## src/rtl/mem_access_stage_pkg.sv

```systemverilog
// Shared definitions for the MEM pipeline stage: state encoding, lane helpers
// and write-back payload widths.
package mem_access_stage_pkg;

    localparam int unsigned DATA_W    = 32;
    localparam int unsigned BYTE_W    = 8;
    localparam int unsigned LANES     = DATA_W / BYTE_W;
    localparam int unsigned LANE_W    = 2;
    localparam int unsigned WB_DATA_W = DATA_W;

    localparam logic [LANES-1:0] BE_WORD = LANES'(4'b1111);

    typedef enum logic {
        MEM_IDLE   = 1'b0,
        MEM_ACCESS = 1'b1
    } mem_state_t;

    // Request fields held for the duration of an outstanding access
    typedef struct packed {
        logic              we;
        logic              word_byte;
        logic              reg_write;
        logic              reg_src;
        logic [DATA_W-1:0] alu_out;
    } mem_req_t;

    function automatic logic [LANES-1:0] byte_be(input logic [LANE_W-1:0] lane);
        return LANES'(1) << lane;
    endfunction

endpackage

```

## src/rtl/mem_load_align.sv

```systemverilog
// Load data alignment: selects the addressed byte lane and sign-extends it,
// or passes the full word / ALU result through.
module mem_load_align
    import mem_access_stage_pkg::*;
(
    input  logic [DATA_W-1:0]    rdata,
    input  logic [LANE_W-1:0]    lane,
    input  logic                 word_byte,
    input  logic                 reg_src,
    input  logic [DATA_W-1:0]    alu_out,
    output logic [WB_DATA_W-1:0] wb_data
);

    logic [BYTE_W-1:0] byte_sel;

    always_comb begin
        byte_sel = rdata[{lane, 3'b000} +: BYTE_W];
        if (!reg_src) begin
            wb_data = alu_out;
        end else if (word_byte) begin
            wb_data = rdata;
        end else begin
            wb_data = {{(WB_DATA_W-BYTE_W){byte_sel[BYTE_W-1]}}, byte_sel};
        end
    end

endmodule

```

## src/rtl/mem_access_stage.sv

```systemverilog
// MEM pipeline stage: issues word/byte loads and stores through a ready
// handshake, stalls upstream while busy and drives the registered MEM/WB payload.
module mem_access_stage
    import mem_access_stage_pkg::*;
#(
    parameter int unsigned TIMEOUT = 16,
    parameter int unsigned REG_AW  = 5
) (
    input  logic                 clk,
    input  logic                 rst_n,
    input  logic                 in_valid,
    input  logic [DATA_W-1:0]    in_alu_out,
    input  logic [DATA_W-1:0]    in_store_data,
    input  logic                 in_mem_data,
    input  logic                 in_mem_write_read,
    input  logic                 in_word_byte,
    input  logic                 in_reg_write,
    input  logic                 in_reg_src,
    input  logic [REG_AW-1:0]    in_dest,
    output logic                 stall,
    output logic                 dmem_req,
    output logic                 dmem_we,
    output logic [DATA_W-1:0]    dmem_addr,
    output logic [DATA_W-1:0]    dmem_wdata,
    output logic [LANES-1:0]     dmem_be,
    input  logic                 dmem_ready,
    input  logic [DATA_W-1:0]    dmem_rdata,
    output logic                 wb_valid,
    output logic                 wb_reg_write,
    output logic [REG_AW-1:0]    wb_dest,
    output logic [WB_DATA_W-1:0] wb_data,
    output logic                 err_misalign,
    output logic                 err_timeout
);

    localparam int unsigned CNT_W = (TIMEOUT > 1) ? $clog2(TIMEOUT) : 1;

    mem_state_t                 state, state_d;
    logic [CNT_W-1:0]           cnt, cnt_d;
    mem_req_t                   req, req_d;
    logic [REG_AW-1:0]          dest_q, dest_d;
    logic                       dmem_req_d, dmem_we_d;
    logic [DATA_W-1:0]          dmem_addr_d, dmem_wdata_d;
    logic [LANES-1:0]           dmem_be_d;
    logic                       wb_valid_d, wb_reg_write_d;
    logic [REG_AW-1:0]          wb_dest_d;
    logic [WB_DATA_W-1:0]       wb_data_d, load_data;
    logic                       err_misalign_d, err_timeout_d;
    logic                       misaligned;

    assign stall      = (state == MEM_ACCESS);
    assign misaligned = in_word_byte && (in_alu_out[LANE_W-1:0] != '0);

    mem_load_align u_align (
        .rdata     (dmem_rdata),
        .lane      (req.alu_out[LANE_W-1:0]),
        .word_byte (req.word_byte),
        .reg_src   (req.reg_src),
        .alu_out   (req.alu_out),
        .wb_data   (load_data)
    );

    // Next-state and next-output logic
    always_comb begin
        state_d        = state;
        cnt_d          = cnt;
        req_d          = req;
        dest_d         = dest_q;
        dmem_req_d     = dmem_req;
        dmem_we_d      = dmem_we;
        dmem_addr_d    = dmem_addr;
        dmem_wdata_d   = dmem_wdata;
        dmem_be_d      = dmem_be;
        wb_valid_d     = 1'b0;
        wb_reg_write_d = wb_reg_write;
        wb_dest_d      = wb_dest;
        wb_data_d      = wb_data;
        err_misalign_d = 1'b0;
        err_timeout_d  = 1'b0;

        case (state)
            MEM_IDLE: begin
                if (in_valid && !in_mem_data) begin
                    wb_valid_d     = 1'b1;
                    wb_reg_write_d = in_reg_write;
                    wb_dest_d      = in_dest;
                    wb_data_d      = in_alu_out;
                end else if (in_valid && misaligned) begin
                    wb_valid_d     = 1'b1;
                    wb_reg_write_d = 1'b0;
                    wb_dest_d      = in_dest;
                    err_misalign_d = 1'b1;
                end else if (in_valid) begin
                    state_d      = MEM_ACCESS;
                    cnt_d        = '0;
                    req_d        = '{we:        in_mem_write_read,
                                     word_byte: in_word_byte,
                                     reg_write: in_reg_write,
                                     reg_src:   in_reg_src,
                                     alu_out:   in_alu_out};
                    dest_d       = in_dest;
                    dmem_req_d   = 1'b1;
                    dmem_we_d    = in_mem_write_read;
                    dmem_addr_d  = {in_alu_out[DATA_W-1:LANE_W], LANE_W'(0)};
                    dmem_be_d    = in_word_byte ? BE_WORD : byte_be(in_alu_out[LANE_W-1:0]);
                    dmem_wdata_d = in_word_byte ? in_store_data
                                                : {LANES{in_store_data[BYTE_W-1:0]}};
                end
            end
            MEM_ACCESS: begin
                if (dmem_ready) begin
                    state_d        = MEM_IDLE;
                    cnt_d          = '0;
                    dmem_req_d     = 1'b0;
                    dmem_we_d      = 1'b0;
                    dmem_be_d      = '0;
                    wb_valid_d     = 1'b1;
                    wb_dest_d      = dest_q;
                    wb_reg_write_d = req.reg_write & ~req.we;
                    wb_data_d      = req.we ? '0 : load_data;
                end else if (cnt == CNT_W'(TIMEOUT - 1)) begin
                    state_d        = MEM_IDLE;
                    cnt_d          = '0;
                    dmem_req_d     = 1'b0;
                    dmem_we_d      = 1'b0;
                    dmem_be_d      = '0;
                    wb_valid_d     = 1'b1;
                    wb_dest_d      = dest_q;
                    wb_reg_write_d = 1'b0;
                    err_timeout_d  = 1'b1;
                end else begin
                    cnt_d = cnt + CNT_W'(1);
                end
            end
            default: state_d = MEM_IDLE;
        endcase
    end

    always_ff @(posedge clk) begin
        if (!rst_n) begin
            state        <= MEM_IDLE;
            cnt          <= '0;
            req          <= '0;
            dest_q       <= '0;
            dmem_req     <= 1'b0;
            dmem_we      <= 1'b0;
            dmem_addr    <= '0;
            dmem_wdata   <= '0;
            dmem_be      <= '0;
            wb_valid     <= 1'b0;
            wb_reg_write <= 1'b0;
            wb_dest      <= '0;
            wb_data      <= '0;
            err_misalign <= 1'b0;
            err_timeout  <= 1'b0;
        end else begin
            state        <= state_d;
            cnt          <= cnt_d;
            req          <= req_d;
            dest_q       <= dest_d;
            dmem_req     <= dmem_req_d;
            dmem_we      <= dmem_we_d;
            dmem_addr    <= dmem_addr_d;
            dmem_wdata   <= dmem_wdata_d;
            dmem_be      <= dmem_be_d;
            wb_valid     <= wb_valid_d;
            wb_reg_write <= wb_reg_write_d;
            wb_dest      <= wb_dest_d;
            wb_data      <= wb_data_d;
            err_misalign <= err_misalign_d;
            err_timeout  <= err_timeout_d;
        end
    end

endmodule

```

## config.mk

```make
export PLATFORM = ihp-sg13g2
export DESIGN_NAME = mem_access_stage
export DESIGN_NICKNAME = d
export VERILOG_FILES = /design/src/rtl/mem_access_stage_pkg.sv /design/src/rtl/mem_load_align.sv /design/src/rtl/mem_access_stage.sv
export SDC_FILE = /design/constraint.sdc
export NUM_CORES = 1
export LEC_CHECK = 0
export ABC_AREA = 0
export BUFFER_PORTS_ARGS = -buffer_cell sg13g2_buf_2
export CAP_MARGIN = 30
export CORE_MARGIN = 18
export CORE_UTILIZATION = 40
export DETAILED_ROUTE_END_ITERATION = 7
export SLEW_MARGIN = 20
export SYNTH_ARGS = -nofsm -noshare
export SYNTH_HDL_FRONTEND = slang
export SYNTH_SLANG_ARGS = --single-unit
```

## constraint.sdc

```tcl
create_clock -name clk -period 1.33 [get_ports clk]
set_input_delay 0.1995 -clock clk [delete_from_list [all_inputs] [get_ports clk]]
set_output_delay 0.1995 -clock clk [all_outputs]
set_load 0.03 [all_outputs]
```

==> summary.md, run 1 <==
The run finished, with violations left. The checks that failed: fanout limit. Clock-pin slew was measured on the worst setup and hold paths at 0.02 ns. After synthesis, the mean cell area works out to 15.81 um2. The clock passes through at most 3 buffers. Height of the die: 208.5 um. The synthesized design spends more area on one cell type than any other, namely dfrbpq_1. For the final database, setup skew stands at 0.003994 ns. The peak supply drop came out at 10.76 mV.

TritonCTS built the clock tree. The tools report the number of max-cap violations as 0. For this run, the leading register cell type out of synthesis is dfrbpq_1. The net count of the finished layout is 1285. The wire length per cell was 27.47 um. After detailed routing, the number of vias per cell comes to 5.497. In this run, placement finished with an instance count of 1096. The proportion of netlist area held by the largest area contributor works out to 0.5143. STA classifies the critical path endpoint as a flop. The starting density of the core is 0.4073, and the arrival time at the worst endpoint is 1.48 ns. The sequential power share is 0.471, and the die extent in x is 208.5 um. The routed layout has 6464 vias. In the routed design, unresolved DRC markers number 0. The number of distinct library cells after synthesis was 34.

The critical path in this run is classified as flop to flop. The final weighted congestion of routability-driven global placement was 0.5740; the worst-margin pin slew was 0.2697 ns. The tools report the half-perimeter wire length after detailed placement as 26020 um. The kind of cell adding the most delay to the critical path is compound AO/OA/AOI/OAI gates. 0 antenna diodes ended up in the layout.

In the post-synthesis netlist, the cell with the most instances is nand2_1. Post-layout minimum cycle time: 1.237 ns. In this run the remaining antenna-violating nets after routing total 0.

Traced cell by cell, the critical path runs through mux4_1 > a21oi_2 > buf_2 > a21o_1 > a21oi_1. For this design the total switching power over the nets is 2.180 mW. For this block, the initial DRC count from the detailed router was 377. The number of clock buffers added by TritonCTS is 49. The ratio of total power to cell area is 684.2 nW/um2. The share of the clock period used by the worst path is 0.9299, and the die footprint is 43480 um2. For the number of sinks driven by the clock tree, the log shows 125. The tools report the max-slew violation count as 0. The number of max-fanout violations in the final report was 1; the first-pass iteration count of the detailed router was 4. Buffers placed on the I/O ports in this run total 219. Power consumption: 11.50 mW. The delay of the slowest cell on the worst path was 0.29 ns. By count the netlist is led by nand2_1 (130), dfrbpq_1 (125), a21oi_1 (122). The Yosys warning count is 1, and the internal power component is 9.314 mW. The boundary pin count is 222, and the highest achievable clock rate is 808.6 MHz. The share of final-layout standard cells stronger than drive strength 1 is 0.2738, and the combinational power share is 0.091. Switching part of the total: 0.1896. The relative slew slack is 0.8924. Entering global routing, the biggest net connects 17 pins.

Among all stages on the critical path, the largest delay is contributed by mux4_1. Global routing finished with a remaining overflow of 0. Across the placement rows, the number of tap cells is 0. The floorplan step defined a core boundary enclosing 29230 um2. Biggest fanout along the worst timing path: 8. Data on the critical path is required at its endpoint by 1.57 ns. The clock network fraction of total power was 0.438.

The worst setup path is launched from a flop. The clock insertion delay at the later pin of the skew report was 0.37 ns. The run gives 753 as the cell count after synthesis. The post-layout instance count excluding filler cells is 1176. The number of endpoints with negative hold slack in the final report came out at 0.

The row count is 45. The final-report setup violation count is 0. The sum of buffers and inverters on the critical path was 1. Relative to the synthesized area, the layout overhead comes to 41.12%. The first global-routing pass estimated 47560 um of wire.

The via count of the first global-routing pass came out at 6811. The initial antenna violation count was 0. The total global-route track usage is 0.09754. The summed negative setup slack over all endpoints came out at 0 ns.

By area the synthesized netlist is led by dfrbpq_1 (51%), a21oi_1 (9.3%), nand2_1 (7.9%). Summed over all cells, the static leakage comes to 887.7 nW. The routed design has 32300 um of wire. Setup repair after global routing left no endpoint under its margin. The run gives 0.5143 as the share of synthesized area occupied by flip-flops and latches. The clock tree root buffer cell is buf_8. The netlist area before placement is 11910 um2.

In this run, synthesis produced a sequential element count of 125. For the maximum level of the CTS H-tree, the log shows 5. In this run the worst hold path is classified as input pin to flop.
[state kept, by name (all words and copies together), names as in the netlist, 4 cells and up]
register    cells
req            36
dmem_be         4
dmem_wdata     32
wb_dest         5
dest_q          5
cnt             4
wb_data        32
[worst paths after layout]
kind | startpoint | to | slack, ns | cells after the start
max reg2reg | req[0]$_SDFFE_PN0P_ | wb_data[24]$_SDFFE_PN0P_ | 0.09 | 5
max | req[0]$_SDFFE_PN0P_ | wb_data[24]$_SDFFE_PN0P_ | 0.09 | 5
min | in_alu_out[24] | req[24]$_SDFFE_PN0P_ | 0.02 | 3
min reg2reg | wb_reg_write$_SDFFE_PN0P_ | wb_reg_write$_SDFFE_PN0P_ | 0.29 | 2
[through the flow]
step / hold slack [ns] / util / cell area (um2) / setup slack (ns)
floorplan: 0.2755 / - / 12810 / 0.1876
global placement: 0.2829 / 0.5070 / 14820 / 0.07952
detailed placement: 0.2898 / 0.5070 / 14820 / 0.05422
CTS: 0.0001457 / 0.5713 / 16700 / 0.02664
global route: 0.0008112 / 0.5748 / 16800 / 0.01304
finish: 0.01801 / 0.5748 / 16800 / 0.09325
[power groups by stage]
| stage | sequential [mW] | combinational, mW | clock [mW] |
|---|---|---|---|
| floorplan | 5.56 | 0.442 | 0 |
| global placement | 5.45 | 0.982 | 0 |
| detailed placement | 5.45 | 0.986 | 0 |
| CTS | 5.42 | 1.03 | 5.06 |
| global route | 5.43 | 1.14 | 5.25 |
| finish | 5.42 | 1.05 | 5.03 |
[placed cells by master (no fill, tap or decap), drive strengths merged]
master         n
a21o          32
a21oi        123
a221oi        25
a22oi         12
and2          14
and3           1
and4           1
buf          366
dfrbpq       125
dlygate4sd3   27
inv           11
mux2           6
mux4           1
nand2        132
nand2b         2
nand3b         1
nand4          1
nor2          55
nor2b         13
nor3          11
nor4           6
o21ai         76
or2            8
tiehi        125
tielo          2
[final cells by class]
type                       count  area, um2
clock buffer                  49       1504
clock inverter                 3      16.33
fill                        1622      12430
inverter                       8      72.58
multi-input combinational    520       4832
sequential                   125       6124
tie                          127      921.7
timing repair buffer         344       3331
[routing by layer]
layer   track usage  vias up  wire length [um]
Metal1            -     3388                 -
Metal2       0.2365     2942             16860
Metal3       0.1613      134             14760
Metal4            0        0               683
Metal5            0        -                 0
[worst reg2reg max path, delay by kind of cell (launching register included)]
family | cells | stage delay [ns]
AO/OA/AOI/OAI | 3 | 0.37
multiplexers | 1 | 0.29
flip-flops | 1 | 0.28
buffers and inverters | 1 | 0.18
[cells by family after synthesis]
kind of cell | Yosys count | synth area share
simple gates | 245 | 0.1658
compound gates | 268 | 0.2276
buf+inv | 106 | 0.07864
flops | 125 | 0.5143
other cells | 2 | 0.001219
mux | 7 | 0.01234
[repair_timing]
action	in CTS	in global routing
hold buffers	22	5
pin swaps	0	1
endpoints found under the setup margin	1	8
resized for setup	1	2
hold endpoints to repair	22	5
setup buffers	0	1
(Power assumes the default switching activity.)
==> run 2: changes to the inputs <==
GPL_TIMING_DRIVEN = 0   (was default)
HOLD_SLACK_MARGIN = 0.08   (was default)
==> summary.md, run 2 (synthesis results as in run 1) <==
Number of endpoints with negative hold slack in the final report: 0 (unchanged). Clock tree root buffer cell: buf_8 (unchanged). The share of the clock period used by the worst path is 0.9558 (was 0.9299), and the maximum level of the CTS H-tree is 5 (unchanged).

The Metal2 routing resource usage after global routing was 0.2744 (was 0.2365); the delay of the slowest cell on the worst path was 0.20 ns (was 0.29 ns). The die footprint came out at 43480 um2 (unchanged). Cell occurring most often along the worst timing path: buf_2. The flip-flop count of the largest register after layout is 36 (unchanged), and the number of instances on the worst hold path is 4 (was 3).

The row count came out at 45 (unchanged). The wire length of the first global-routing pass came out at 53930 um (was 47560 um). The height of the die works out to 208.5 um (unchanged). The final design instance area without fill was 18030 um2 (was 16800 um2). The Metal3 usage is 0.1785 (was 0.1613), and the number of diodes is 0 (unchanged). For the number of max-fanout violations in the final report, the log shows 1 (unchanged). The tools report the final-report setup violation count as 0 (unchanged). The sum of buffers and inverters on the critical path works out to 6 (was 1). The most heavily used metal layer in global routing was Metal2 (unchanged). The run gives 1.57 ns (about the same) as the required time of the critical path. The most common cell after layout, fill and taps aside is buf_2 (unchanged). The post-detailed-placement cell area came out at 15180 um2 (was 14820 um2). Registers with the highest flip-flop counts: req x36, dmem_wdata x32, wb_data x32 (unchanged). The total number of tap cells came out at 0 (unchanged).

Worst-path cell chain: buf_16 > inv_16 > buf_4 > a21o_1 > buf_2 > buf_1 > buf_2 > o21ai_1 > a21oi_1 (was mux4_1 > a21oi_2 > buf_2 > a21o_1 > a21oi_1). The final weighted congestion of routability-driven global placement was 0.5775 (was 0.5740). Setup repair after global routing left no endpoint under its margin.

The initial antenna violation count is 0 (unchanged), and the share of final-layout standard cells stronger than drive strength 1 is 0.2639 (was 0.2738). The vias per cell was 5.574 (was 5.497). For the area of the placeable core, the log shows 29230 um2 (unchanged).

The run gives 28640 um (was 26020 um) as the half-perimeter wire length after detailed placement. The run gives 0 (unchanged) as the total congestion overflow after global routing. The tools report the setup slack of the worst register-to-register path as 0.06 ns (was 0.09 ns). The logs give 0.8982 (was 0.8924) for the relative slew slack and 11.62 mW (was 11.50 mW) for the power consumption.

Top library cells by usage in the layout, fill and taps aside: buf_2 (258), nand2_1 (130), tiehi (125) (was buf_2 (247), nand2_1 (130), dfrbpq_1 (125), tiehi (125), a21oi_1 (122)). The max-slew violation count is 0 (unchanged), and the Metal4 wirelength from detailed routing is 1715 um (was 683 um). For the final setup skew, the log shows 0.007736 ns (was 0.003994 ns). Violations in the final reports: fanout limit (unchanged). The run gives 1281 (was 1176) as the post-layout instance count excluding filler cells. The post-detailed-route count of antenna-violating nets is 0 (unchanged). Highest achievable clock rate: 786.6 MHz (was 808.6 MHz). The count of buffers inserted at the top-level ports was 216 (was 219); the boundary pin count was 222 (unchanged). The ratio of total power to cell area is 644.7 nW/um2 (was 684.2 nW/um2). The run gives 1.51 ns (was 1.48 ns) as the arrival time at the worst endpoint.

The wire length per cell is 28.62 um (was 27.47 um), and the pin count of the biggest net entering global routing is 17 (unchanged). The run gives 16300 um (was 14760 um) as the Metal3 routed wirelength. Kind of cell adding the most delay to the critical path: buffers and inverters (was compound AO/OA/AOI/OAI gates). Final core utilization: 0.6168 (was 0.5748).

The source of the worst hold timing path was in_alu_out[0] (was in_alu_out[24]). TritonCTS built the clock tree. The cell leakage power came out at 829.6 nW (was 887.7 nW). The number of max-cap violations was 0 (unchanged).

The die extent in x came out at 208.5 um (unchanged). The number of buffers added by the clock tree synthesis step was 49 (unchanged). The destination of the worst register-to-register timing path was wb_data[15]$_SDFFE_PN0P_ (was wb_data[24]$_SDFFE_PN0P_). The clock-pin transition on the worst setup and hold timing paths is 0.02 ns (about the same), and the post-placement setup slack is -0.3132 ns (was 0.05422 ns).

The first-pass iteration count of the detailed router is 5 (was 4). The run gives 18650 um (was 16860 um) as the routed length on Metal2. The peak supply drop is 18.06 mV (was 10.76 mV), and the biggest fanout along the worst timing path is 8 (unchanged). The flow ran to the end, but the final reports show violations.

Critical register-to-register path startpoint: stall$_SDFF_PN0_ (was req[0]$_SDFFE_PN0P_). The via count of the first global-routing pass is 7477 (was 6811), and the number of remaining DRC errors is 0 (unchanged). For the initial detailed-routing violation count, the log shows 410 (was 377). For the number of sinks driven by the clock tree, the log shows 125 (unchanged). The total wire length came out at 36670 um (was 32300 um). The clock insertion delay at the later pin of the skew report is 0.37 ns (about the same). Starting density of the core: 0.4073 (unchanged). The tools report the critical path endpoint category as a flop (unchanged). The start-to-end type of the worst setup path was flop to flop (unchanged).

The slowest cell on the critical path is dfrbpq_2 (was mux4_1). The total via count in the routed design was 7140 (was 6464). The cell depth of the worst flop-to-flop path works out to 9 (was 5). The summed negative setup slack over all endpoints is 0 ns (unchanged). The register name with the most flops was req (unchanged). The final hold slack came out at 0.09905 ns (was 0.01801 ns). Metal4 track utilization from global routing: 0.004497 (was 0). The sort of element at the start of the critical path is a flop (unchanged).

The post-synthesis to final-layout area growth was 51.42% (was 41.12%). The total global-route track usage came out at 0.1117 (was 0.09754). For the number of buffers on the longest clock path, the log shows 3 (unchanged).

The total number of nets in the final design is 1390 (was 1285), and the worst-margin pin slew is 0.2552 ns (was 0.2697 ns). The post-layout minimum cycle time is 1.271 ns (was 1.237 ns). The logs give 0.05873 ns (was 0.09325 ns) for the worst setup margin and 1150 (was 1096) for the number of placed instances, taps included. The worst min-delay path category is input pin to flop (unchanged). End of the worst hold path: dmem_be[2]$_SDFFE_PN0P_ (was req[24]$_SDFFE_PN0P_).
==> run 2: final cells by class <==
| type | count | area, um2 |
|---|---|---|
| repair buffers | 351 | 3683 |
| clock buffers | 49 | 1504 |
| clock inverters | 3 | 16.33 |
| plain buffers | 98 | 865.5 |
| inverters | 8 | 72.58 |
| tie cells | 127 | 921.7 |
| multi-input cells | 520 | 4839 |
| fillers | 1557 | 11200 |
| flip-flops and latches | 125 | 6125 |
==> run 2: worst reg2reg max path, delay by kind of cell, from the launching register on <==
kind,cells,stage delay (ns)
AO/OA/AOI/OAI,3,0.29
flip-flops,1,0.20
buffers and inverters,6,0.64
==> run 2: repair_timing <==
item | CTS | global route
gates resized for setup | 19 | 17
pin swaps | 3 | 4
cloned | 0 | 0
setup buffers | 5 | 1
hold endpoints to repair | 105 | 0
hold buffers | 73 | 0
setup endpoints to repair | 85 | 82
==> run 2: routing by layer <==
metal   vias to the layer above  share of wire
Metal1                     3598              -
Metal2                     3288           0.51
Metal3                      254           0.44
Metal4                        0          0.047
Metal5                        -              0
==> run 2: worst max path at each step <==
stage / endpoint / start / slack (ns) / depth (start not counted)
floorplan: dmem_wdata[22]$_SDFFE_PN0P_ / stall$_SDFF_PN0_ / 0.19 / 7
global placement: wb_data[25]$_SDFFE_PN0P_ / in_valid / 0.07 / 7
detailed placement: dmem_wdata[27]$_SDFFE_PN0P_ / stall$_SDFF_PN0_ / -0.31 / 9
CTS: dmem_wdata[28]$_SDFFE_PN0P_ / stall$_SDFF_PN0_ / 0.0007 / 9
global route: req[12]$_SDFFE_PN0P_ / stall$_SDFF_PN0_ / 0.004 / 8
finish: wb_data[15]$_SDFFE_PN0P_ / stall$_SDFF_PN0_ / 0.06 / 9
==> run 2: power by group <==
part	total [mW]	internal [mW]	switching, mW
clock network	5.02	3.56	1.45
registers	5.41	5.34	0.0698
logic	1.20	0.505	0.696
total	11.6	9.41	2.21
